## config.mk

```make
export PLATFORM = ihp-sg13g2
export DESIGN_NAME = alu_sequencer_flat
export DESIGN_NICKNAME = d
export VERILOG_FILES = /design/src/rtl/alu_sequencer_if.sv /design/src/rtl/alu_sequencer.sv /design/src/flat_wrapper.sv
export SDC_FILE = /design/constraint.sdc
export NUM_CORES = 1
export LEC_CHECK = 0
export BUFFER_PORTS_ARGS = -buffer_cell sg13g2_buf_1
export CAP_MARGIN = 25
export CORE_AREA = 24 24 166 169
export CTS_BUF_LIST = sg13g2_buf_8
export DETAILED_ROUTE_END_ITERATION = 7
export DIE_AREA = 0 0 190 193
export PLACE_DENSITY = 0.85
export SLEW_MARGIN = 5
export SYNTH_ARGS = -nofsm -noshare
export SYNTH_HDL_FRONTEND = slang
export SYNTH_SLANG_ARGS = --single-unit
```

## constraint.sdc

```tcl
create_clock -name clk -period 2.25 [get_ports clk]
set_input_delay 0.45 -clock clk [delete_from_list [all_inputs] [get_ports clk]]
set_output_delay 0.45 -clock clk [all_outputs]
set_load 0.03 [all_outputs]
```

## src/rtl/alu_sequencer_if.sv

```systemverilog
// rtl/alu_sequencer_if.sv - program load, run control and ALU select bundle for alu_sequencer
interface alu_sequencer_if #(
    parameter int AW = 4
);
    logic          prog_we;
    logic [AW-1:0] prog_addr;
    logic [7:0]    prog_data;
    logic [AW:0]   prog_len;
    logic          start;
    logic [1:0]    sel_op;
    logic [1:0]    sel_Rk;
    logic [1:0]    sel_Ri;
    logic [1:0]    sel_Rj;
    logic          alu_we;
    logic          busy;
    logic          done;
    logic [AW-1:0] pc;

    modport master (
        output prog_we, prog_addr, prog_data, prog_len, start,
        input  sel_op, sel_Rk, sel_Ri, sel_Rj, alu_we, busy, done, pc
    );

    modport slave (
        input  prog_we, prog_addr, prog_data, prog_len, start,
        output sel_op, sel_Rk, sel_Ri, sel_Rj, alu_we, busy, done, pc
    );
endinterface

```

## src/rtl/alu_sequencer.sv

```systemverilog
// rtl/alu_sequencer.sv - fetches 8-bit instructions from a small program memory and issues them to an ALU
module alu_sequencer #(
    parameter int DEPTH = 16,
    parameter int AW    = 4
) (
    input  logic          clk,
    input  logic          reset,
    alu_sequencer_if.slave bus
);
    typedef enum logic [1:0] {
        S_IDLE  = 2'd0,
        S_FETCH = 2'd1,
        S_ISSUE = 2'd2,
        S_DONE  = 2'd3
    } state_t;

    localparam logic [AW:0] DEPTH_W = (AW+1)'(DEPTH);

    state_t        state, state_nxt;
    logic [7:0]    mem [DEPTH];
    logic [7:0]    instr_q;
    logic [AW-1:0] pc_q, pc_nxt;
    logic [AW:0]   len_q, len_nxt, len_in;
    logic          last;

    assign len_in = (bus.prog_len > DEPTH_W) ? DEPTH_W : bus.prog_len;
    assign last   = ({1'b0, pc_q} == (len_q - 1'b1));

    always_comb begin
        state_nxt = state;
        pc_nxt    = pc_q;
        len_nxt   = len_q;
        case (state)
            S_IDLE: begin
                if (bus.start) begin
                    len_nxt = len_in;
                    if (len_in != '0) begin
                        state_nxt = S_FETCH;
                        pc_nxt    = '0;
                    end else begin
                        state_nxt = S_DONE;
                    end
                end
            end
            S_FETCH: state_nxt = S_ISSUE;
            S_ISSUE: begin
                if (last) begin
                    state_nxt = S_DONE;
                end else begin
                    pc_nxt    = pc_q + 1'b1;
                    state_nxt = S_FETCH;
                end
            end
            S_DONE:  state_nxt = S_IDLE;
            default: state_nxt = S_IDLE;
        endcase
    end

    // instr_q only loads at the end of FETCH, so the selects it drives change only on FETCH->ISSUE
    always_ff @(posedge clk) begin
        if (reset) begin
            state   <= S_IDLE;
            pc_q    <= '0;
            len_q   <= '0;
            instr_q <= '0;
        end else begin
            state <= state_nxt;
            pc_q  <= pc_nxt;
            len_q <= len_nxt;
            if (state == S_FETCH) begin
                instr_q <= mem[pc_q];
            end
        end
    end

    // Program memory is not cleared by reset; writes are only honoured while idle
    always_ff @(posedge clk) begin
        if (!reset && bus.prog_we && (state == S_IDLE)) begin
            mem[bus.prog_addr] <= bus.prog_data;
        end
    end

    assign bus.sel_op = instr_q[7:6];
    assign bus.sel_Rk = instr_q[5:4];
    assign bus.sel_Ri = instr_q[3:2];
    assign bus.sel_Rj = instr_q[1:0];
    assign bus.alu_we = (state == S_ISSUE);
    assign bus.busy   = (state == S_FETCH) || (state == S_ISSUE);
    assign bus.done   = (state == S_DONE);
    assign bus.pc     = pc_q;
endmodule

```

## src/flat_wrapper.sv

```systemverilog
// flat-port wrapper written by rule: the top's interface ports become plain ports
module alu_sequencer_flat 
#(
    parameter int DEPTH = 16,
    parameter int AW    = 4
)
  (clk, reset, bus_prog_we, bus_prog_addr, bus_prog_data, bus_prog_len, bus_start, bus_sel_op, bus_sel_Rk, bus_sel_Ri, bus_sel_Rj, bus_alu_we, bus_busy, bus_done, bus_pc);
  alu_sequencer_if #(.AW(AW)) bus_i ();
  input  logic clk;
  input  logic reset;
  input wire logic [$bits(bus_i.prog_we)-1:0] bus_prog_we;
  input wire logic [$bits(bus_i.prog_addr)-1:0] bus_prog_addr;
  input wire logic [$bits(bus_i.prog_data)-1:0] bus_prog_data;
  input wire logic [$bits(bus_i.prog_len)-1:0] bus_prog_len;
  input wire logic [$bits(bus_i.start)-1:0] bus_start;
  output wire logic [$bits(bus_i.sel_op)-1:0] bus_sel_op;
  output wire logic [$bits(bus_i.sel_Rk)-1:0] bus_sel_Rk;
  output wire logic [$bits(bus_i.sel_Ri)-1:0] bus_sel_Ri;
  output wire logic [$bits(bus_i.sel_Rj)-1:0] bus_sel_Rj;
  output wire logic [$bits(bus_i.alu_we)-1:0] bus_alu_we;
  output wire logic [$bits(bus_i.busy)-1:0] bus_busy;
  output wire logic [$bits(bus_i.done)-1:0] bus_done;
  output wire logic [$bits(bus_i.pc)-1:0] bus_pc;
  assign bus_i.prog_we = bus_prog_we;
  assign bus_i.prog_addr = bus_prog_addr;
  assign bus_i.prog_data = bus_prog_data;
  assign bus_i.prog_len = bus_prog_len;
  assign bus_i.start = bus_start;
  assign bus_sel_op = bus_i.sel_op;
  assign bus_sel_Rk = bus_i.sel_Rk;
  assign bus_sel_Ri = bus_i.sel_Ri;
  assign bus_sel_Rj = bus_i.sel_Rj;
  assign bus_alu_we = bus_i.alu_we;
  assign bus_busy = bus_i.busy;
  assign bus_done = bus_i.done;
  assign bus_pc = bus_i.pc;
  alu_sequencer #(.DEPTH(DEPTH), .AW(AW)) u_core (.clk(clk), .reset(reset), .bus(bus_i));
endmodule
```

Yosys cells after proc, flatten, opt, wreduce, memory -nomap -nowiden
Memories as Yosys holds them, arrays and structs flattened. A register that Yosys moved wholly into a read port is not among the register bits.
Index checks and enable logic that the tools add are counted.
- bits in registers: 11
- bits in writable memories: 128
- input bits: 21
- output and inout port bits: 15
- word-level logic and storage cells: 34
- memories: 1
- memory list (memory ; depth ; bits a word ; rd ports ; clocked after Yosys merged registers in ; wr ports ; RTL line ; source):
    u_core.mem ; 16 ; 8 ; 1 ; 1 ; 1 ; alu_sequencer.sv:20 ; logic [7:0] mem [DEPTH];
- add/subtract/negate cells: 2
- $lt $le $gt $ge: 1
- eq/ne operators: 7
- mux-type cells: 11
- reduce and logical (&&, ||, !) cells: 9
- operator list (cell ; count):
    4-bit two-way mux ; 3
    2-bit one-hot mux with 4 select lines ; 1
    4-bit one-hot mux with 2 select lines ; 1
    2-bit two-way mux ; 3
    4-bit by 5-bit == test with 1-bit output ; 1
    5-bit greater-than comparator (second input constant) ; 1
    5-bit two-way mux ; 1
    5-bit nonzero test ; 1
    5-bit by 1-bit subtractor with 5-bit output (second input constant) ; 1
    4-bit by 1-bit adder with 4-bit output (second input constant) ; 1
    2-bit == test (second input constant) ; 2
    2-bit != test (second input constant) ; 2
    4-bit AND reduction ; 1
    2-bit by 1-bit == test with 1-bit output (second input constant) ; 1
    1-bit logical AND ; 2
    2-bit logical NOT ; 1
    1-bit two-way mux ; 2
    2-bit by 1-bit != test with 1-bit output (second input constant) ; 1
    2-bit AND reduction ; 1
    2-bit nonzero test ; 1
    1-bit logical NOT ; 1
    1-bit logical OR ; 1

Logic depth before layout (Yosys ltp)
Gate-level depths: netlist (run 1).
- word-level depth: 6
- depth in mapped cells: 7
- gate-level depth less buffers: 6

Worst setup path after synthesis (run 1)
Ideal clock, no wire load.
- path type: input to register
- start: input reset
- end: memory u_core.mem[0][0]
- library setup time: 0.118 ns
- arrival: 1.267 ns
- data required time: 2.132 ns
- setup slack: 0.865 ns
- cell stages on the path: 7
- buffers on the path: 2
- cells stage by stage: buf_2 -> nor4_2 -> nor2b_2 -> nor2b_2 -> nand2_2 -> buf_4 -> mux2_1
- cells in the longest elaborated chain, start to end: 5
- RTL lines (item ; RTL line ; source):
    start, declared ; flat_wrapper.sv:10 ; input logic reset;
    1-bit logical NOT ; alu_sequencer.sv:78 ; if (!reset && bus.prog_we && (state == S_IDLE)) begin
    1-bit logical AND (2 in series) ; alu_sequencer.sv:78 ;
    1-bit two-way mux ; alu_sequencer.sv:78 ;
    1-bit two-way mux (not written as such) ; alu_sequencer.sv:79 ; mem[bus.prog_addr] <= bus.prog_data;
    end, declared ; alu_sequencer.sv:20 ;
Every way passes these cells.

Worst setup path after layout (run 1)
- start: register u_core.state[0]
- end: memory u_core.mem[15][3]
- cells in the longest elaborated chain, start to end: 4
- RTL lines (item ; RTL line ; source):
    start, declared ; alu_sequencer.sv:19 ; state_t state, state_nxt;
    start signal, assigned ; alu_sequencer.sv:67 ; state <= state_nxt;
    2-bit logical NOT ; alu_sequencer.sv:78 ;
    1-bit logical AND ; alu_sequencer.sv:78 ;
    1-bit two-way mux ; alu_sequencer.sv:78 ;
    1-bit two-way mux (not written as such) ; alu_sequencer.sv:79 ;
Every way passes these cells.

==> results.py, run 1 <==
metrics = {
    "place": {
        "pre_cts_ws_ps": 377,
        "portBuffers": 35,
        "hpwl_mm": 16.4,
        "place_congestion": 0.503,
        "postPlaceCellArea_sq_mm": 0.0141,
        "dp.cells": 707,
    },
    "outcome": {
        "status": "finished, violations left",
        "violations": "max-fanout violations",
    },
    "logic_synthesis": {
        "yosys_warnings": 1,
        "yosysUniqueCellTypes": 33,
        "syn_inst": 530,
        "seq_area_frac_synth": 0.559,
        "synth_area_sq_mm": 0.0129,
        "syn_area_per_cell_sq_um": 24.3,
        "synthFlopType": "dfrbpq_1",
        "ys_ff_latch": 147,
    },
    "drt": {
        "drc_errors": 0,
        "via_per_inst": 6.06,
        "wirelength_mm": 22.2,
        "metal4_length_um": 695,
        "metal2_length_mm": 11.6,
        "drt_pass1_iterations": 4,
        "dr_wl_metal3_mm": 9.95,
        "drtIter0Drc": 278,
        "num_vias": 4662,
        "wl_per_cell_um": 28.9,
        "antenna_left": 0,
    },
    "cts": {
        "cts_setup_buffers": 0,
        "ctsResizeCount": 0,
        "cts_tree": "built",
        "clock_sinks": 147,
        "ctsHoldBuffers": 0,
        "root_buffer": "buf_8",
        "clockBufferDepth": 3,
        "h-tree-depth": 5,
        "cts_buffers": 49,
        "clk_pin_slew_worst_paths_ps": 30,
        "clock_latency_ps": 300,
    },
    "job": {
        "drv_cap": 0,
    },
    "global_route": {
        "grt_overflow": 0,
        "track_usage": 0.0843,
        "grt_max_degree": 17,
        "antenna_found_initial": 0,
        "first_global_vias": 5012,
        "grt_pass1_wl_mm": 35.1,
    },
    "power_and_ir_drop": {
        "finalPower_mw": 7.23,
        "pwr_density_cell_mw_per_mm2": 473,
        "seqPwrFrac": 0.588,
        "p_leak_nw": 390,
        "switching_share": 0.166,
        "peakVddDrop_mv": 4.51,
        "combinationalPowerShare": 0.074,
        "p_sw_mw": 1.20,
        "p_int_mw": 6.02,
        "clkPwrFrac": 0.338,
    },
    "layout": {
        "multiInputGateArea_sq_mm": 0.00513,
        "syn2layout_area_growth_pct": 18.6,
        "stdcell_area_sq_mm": 0.0153,
        "diodes": 0,
        "nets": 779,
        "layoutNonFillerInstCount": 769,
        "num-fill-cells": 752,
        "layout-drive-gt1-share": 0.0793,
        "utilization": 0.772,
        "regArea_sq_mm": 0.00720,
    },
    "critical_path": {
        "critical_path_arrival_ps": 1870,
        "max_stage_delay_ps": 520,
        "worst_path_max_delay_cell": "nor2_1",
        "required_ps": 2430,
        "r2r-end": "u_core.mem[15][3]$_DFFE_PP_",
        "r2r_slack_ps": 550,
        "ff2ff_path_depth": 4,
        "setup.worst_path.start": "u_core.state[0]$_SDFFE_PP0P_",
        "endpoint_kind": "register",
        "criticalPathCategory": "register to register",
        "r2r-start": "u_core.state[0]$_SDFFE_PP0P_",
        "crit_end": "u_core.mem[15][3]$_DFFE_PP_",
        "path_max_fanout": 8,
        "path_cells": "nor4_2 -> nand3_1 -> nor2_1 -> mux2_1",
        "critical_path.startpoint_type": "register",
    },
    "floorplanning": {
        "core-area_sq_mm": 0.0198,
        "io_pins": 36,
        "initial_core_util": 0.651,
        "dieArea_sq_mm": 0.0367,
        "taps": 0,
        "dieHeight_um": 193,
        "rows": 37,
        "die_x_um": 190,
    },
    "timing": {
        "rsz0062_at_grt": "no",
        "finClkSkew_ps": 4.58,
        "holdWs_ps": 293,
        "setup_ws_ps": 554,
        "report.final.slew_viol_count": 0,
        "period_needed_ps": 1700,
        "min_period_over_period": 0.754,
        "max_slew_margin": 0.764,
        "final-setup-viol-count": 0,
        "fmax_mhz": 590,
        "fanout_violations": 1,
        "hold_viol": 0,
        "max_slew.worst_pin.slew_ps": 593,
        "setup_tns_ps": 0,
    },
    "worst_hold_path": {
        "hp-class": "register to register",
        "worstHoldStart": "u_core.instr_q[7]$_SDFFE_PP0P_",
    },
}
## sequential cells by signal (all words and copies together), names as in the netlist
register        cells
u_core.bus.pc       4
u_core.instr_q      8
u_core.len_q        5
u_core.mem        128
u_core.state        2
## worst min-delay path by stage
stage	slack (ps)	depth (start not counted)	to
2_1_floorplan	290	2	u_core.len_q[4]$_SDFFE_PP0P_
3_3_place_gp	280	2	u_core.instr_q[2]$_SDFFE_PP0P_
3_5_place_dp	290	2	u_core.instr_q[7]$_SDFFE_PP0P_
4_1_cts	300	2	u_core.instr_q[7]$_SDFFE_PP0P_
5_1_grt	320	2	u_core.instr_q[6]$_SDFFE_PP0P_
6_report	290	2	u_core.instr_q[7]$_SDFFE_PP0P_
## synth_stat cells (2+ instances only)
master,count,area [sq um]
and2_1,8,72.6
buf_2,18,163
mux2_1,138,2500
buf_1,28,203
buf_4,7,102
a21oi_1,18,163
nand2_1,24,174
o21ai_1,17,154
nand3b_1,9,114
nor3_1,10,90.7
or3_1,2,25.4
a22oi_1,3,32.5
nor2b_2,2,25.4
nand2b_1,9,81.6
a21o_1,2,25.4
nand3_1,7,63.5
inv_1,6,32.7
nor2_1,16,116
nand4_1,2,21.8
nand2_2,2,21.8
or4_1,2,29.0
nor2b_1,8,72.6
dfrbpq_1,147,7200
mux4_1,31,1180
nand2b_2,3,43.5
nor4_1,4,43.5
## placed cells by master (no fill, tap or decap), drive strengths merged, types with 2 or more instances in the layout
| master | count |
|---|---|
| dfrbpq | 147 |
| a21oi | 18 |
| and2 | 8 |
| nand3b | 9 |
| mux4 | 31 |
| a21o | 2 |
| nand2 | 26 |
| buf | 134 |
| tiehi | 147 |
| inv | 19 |
| nor3 | 10 |
| o21ai | 17 |
| nand3 | 7 |
| nor2 | 16 |
| nand4 | 2 |
| a22oi | 3 |
| or4 | 2 |
| or3 | 2 |
| nand2b | 12 |
| nor4 | 5 |
| mux2 | 138 |
| nor2b | 10 |
## routing by layer
| metal | track usage | part of all wire | up-vias |
|---|---|---|---|
| Metal3 | 0.130 | 0.45 | 106 |
| Metal1 | - | - | 2375 |
| Metal4 | 0.000864 | 0.031 | 0 |
| Metal2 | 0.217 | 0.52 | 2181 |
| Metal5 | 0 | 0 | - |
## cell type report
class,count,area share
inverter,6,0.00214
multi-input combinational,322,0.336
clock inverter,13,0.00463
timing repair buffer,85,0.0408
clock buffer,49,0.0756
tie,147,0.0698
sequential,147,0.471
## critical path, delay by kind of cell, from the launching register on
kind	cells	cell delay, ps
multiplexers	1	270
flip-flops	1	240
AND/OR/NAND/NOR	3	1060
## cell families (layout without fill, tap and decap cells)
logic type      Yosys count  count (layout)  synth area share
xor+xnor                  1               1           0.00113
other cells               1             147          0.000563
simple gates            111             111            0.0808
compound gates           41              41            0.0303
flops                   147             147             0.559
mux                     169             169             0.286
buf+inv                  60             153            0.0424
## power groups by stage
stage	Clock (mW)	Sequential, mW	Combinational [mW]
floorplan	0	4.22	0.426
global placement	0	4.26	0.502
detailed placement	0	4.28	0.520
CTS	2.45	4.25	0.528
global route	2.58	4.28	0.584
finish	2.44	4.25	0.533
(Power assumes the default switching activity.)
==> run 2: changes to the inputs <==
--- a/config.mk
+++ b/config.mk
@@ -7,11 +7,11 @@
 export LEC_CHECK = 0
 export BUFFER_PORTS_ARGS = -buffer_cell sg13g2_buf_1
 export CAP_MARGIN = 25
-export CORE_AREA = 24 24 166 169
+export CORE_AREA = 24 24 177 180
 export CTS_BUF_LIST = sg13g2_buf_8
 export DETAILED_ROUTE_END_ITERATION = 7
-export DIE_AREA = 0 0 190 193
-export PLACE_DENSITY = 0.85
+export DIE_AREA = 0 0 201 204
+export PLACE_DENSITY = 0.77
 export SLEW_MARGIN = 5
 export SYNTH_ARGS = -nofsm -noshare
 export SYNTH_HDL_FRONTEND = slang
==> constraint.sdc (replaced) <==
create_clock -name clk -period 1.35 [get_ports clk]
set_input_delay 0.27 -clock clk [delete_from_list [all_inputs] [get_ports clk]]
set_output_delay 0.27 -clock clk [all_outputs]
set_load 0.03 [all_outputs]
==> results.py, run 2 (synthesis results as in run 1) <==
metrics = {
    "critical_path": {
        "required_ps": 1540,
        "ff2ff_path_depth": 7,
        "criticalPathCategory": "register to register",
        "r2r-start": "u_core.len_q[2]$_SDFFE_PP0P_",
        "r2r_slack_ps": 80,
        "endpoint_kind": "register",
        "r2r-end": "u_core.bus.pc[0]$_SDFFE_PP0P_",
        "critical_path_arrival_ps": 1460,
        "critical_path.startpoint_type": "register",
        "path_max_fanout": 4,
    },
    "outcome": {
        "status": "finished, violations left",
        "violations": "max-fanout violations",
    },
    "drt": {
        "via_per_inst": 5.72,
        "drtIter0Drc": 222,
        "wirelength_mm": 22.4,
        "drc_errors": 0,
        "wl_per_cell_um": 28.1,
        "num_vias": 4546,
        "drt_pass1_iterations": 4,
        "antenna_left": 0,
    },
    "cts": {
        "clock_latency_ps": 310,
        "h-tree-depth": 5,
        "clock_sinks": 147,
        "clockBufferDepth": 3,
        "ctsHoldBuffers": 0,
        "clk_pin_slew_worst_paths_ps": 20,
        "root_buffer": "buf_8",
        "cts_buffers": 49,
        "cts_tree": "built",
    },
    "power_and_ir_drop": {
        "p_int_mw": 10.1,
        "p_sw_mw": 2.00,
        "peakVddDrop_mv": 7.74,
        "clkPwrFrac": 0.338,
        "switching_share": 0.166,
        "p_leak_nw": 569,
        "seqPwrFrac": 0.587,
        "combinationalPowerShare": 0.075,
        "pwr_density_cell_mw_per_mm2": 761,
    },
    "timing": {
        "fmax_mhz": 786,
        "rsz0062_at_grt": "no",
        "holdWs_ps": 179,
        "max_slew.worst_pin.slew_ps": 223,
        "max_slew_margin": 0.911,
        "finClkSkew_ps": 7.94,
        "hold_viol": 0,
        "final-setup-viol-count": 0,
        "report.final.slew_viol_count": 0,
        "min_period_over_period": 0.942,
        "fanout_violations": 1,
        "period_needed_ps": 1270,
    },
    "global_route": {
        "antenna_found_initial": 0,
        "grt_overflow": 0,
        "grt_max_degree": 17,
        "track_usage": 0.0755,
        "first_global_vias": 4989,
        "grt_pass1_wl_mm": 34.8,
    },
    "worst_hold_path": {
        "hold_depth": 3,
        "worst_hold_path.endpoint": "u_core.len_q[0]$_SDFFE_PP0P_",
        "hp-class": "primary input to register",
        "worstHoldStart": "bus_prog_len[0]",
    },
    "floorplanning": {
        "die_x_um": 201,
        "rows": 40,
        "dieArea_sq_mm": 0.0410,
        "dieHeight_um": 204,
        "io_pins": 36,
        "core-area_sq_mm": 0.0231,
        "taps": 0,
        "initial_core_util": 0.558,
    },
    "place": {
        "hpwl_mm": 16.9,
        "dp.cells": 731,
        "place_congestion": 0.491,
        "portBuffers": 35,
    },
    "layout": {
        "syn2layout_area_growth_pct": 22.9,
        "mostFrequentLayoutCell": "tiehi",
        "layout-drive-gt1-share": 0.114,
        "utilization": 0.686,
        "layoutNonFillerInstCount": 795,
        "top_register": "u_core.mem",
        "largest_register_ffs": 128,
        "top_regs": "u_core.mem (128), u_core.instr_q (8), u_core.len_q (5)",
        "layout_common_cells": "tiehi, dfrbpq_1, mux2_1",
        "diodes": 0,
        "nets": 805,
    },
    "job": {
        "drv_cap": 0,
    },
}
run 2: area by class of cell:
class | count | area (sq um)
Sequential cell | 147 | 7200
Clock inverter | 13 | 70.8
Multi-Input combinational cell | 322 | 5130
Fill cell | 1000 | 7240
Inverter | 6 | 32.7
Tie cell | 147 | 1070
Timing Repair Buffer | 111 | 1170
Clock buffer | 49 | 1160
run 2: power groups by stage:
| stage | sequential (mW) | clock (mW) | combinational, mW |
|---|---|---|---|
| floorplan | 7.03 | 0 | 0.709 |
| global placement | 7.10 | 0 | 0.856 |
| detailed placement | 7.13 | 0 | 0.885 |
| CTS | 7.08 | 4.10 | 0.895 |
| global route | 7.13 | 4.31 | 0.987 |
| finish | 7.08 | 4.07 | 0.898 |
run 2: layer usage:
layer | wire, um | GRT usage
Metal5 | 0 | 0
Metal4 | 159 | 0
Metal3 | 10500 | 0.129
Metal2 | 11700 | 0.177
run 2: metrics by stage:
stage               setup TNS, ps  power (mW)  worst slack (ps)  instance area, sq um
floorplan                       0        7.74              23.6                 13900
global placement            -4.48        7.95             -2.73                 14600
detailed placement          -2100        8.01             -63.7                 14600
CTS                             0        12.1              29.9                 15800
global route                    0        12.4             0.452                 15800
finish                          0        12.1              78.3                 15800
run 2: worst max path at each step:
stage	startpoint	end	depth (start not counted)
5_1_grt	u_core.len_q[2]$_SDFFE_PP0P_	u_core.bus.pc[0]$_SDFFE_PP0P_	7
3_3_place_gp	bus_prog_we	u_core.mem[3][2]$_DFFE_PP_	9
3_5_place_dp	bus_prog_we	u_core.mem[0][0]$_DFFE_PP_	9
4_1_cts	u_core.bus.pc[2]$_SDFFE_PP0P_	bus_pc[2]	3
2_1_floorplan	u_core.bus.pc[1]$_SDFFE_PP0P_	u_core.instr_q[4]$_SDFFE_PP0P_	6
6_report	u_core.len_q[2]$_SDFFE_PP0P_	u_core.bus.pc[0]$_SDFFE_PP0P_	7
run 2: critical path, cell delays in order, from the launching register on:
cell and delay, ps:
dfrbpq_1 220, xnor2_1 130, mux2_1 190, o21ai_1 140, nand2_2 120, buf_1 110, mux2_1 130, or2_1 100
run 2: repair_timing:
item	in CTS	in global routing
cloned	0	0
gates resized for setup	0	4
setup buffers	1	1
pin swaps	0	1
endpoints found under the setup margin	1	5
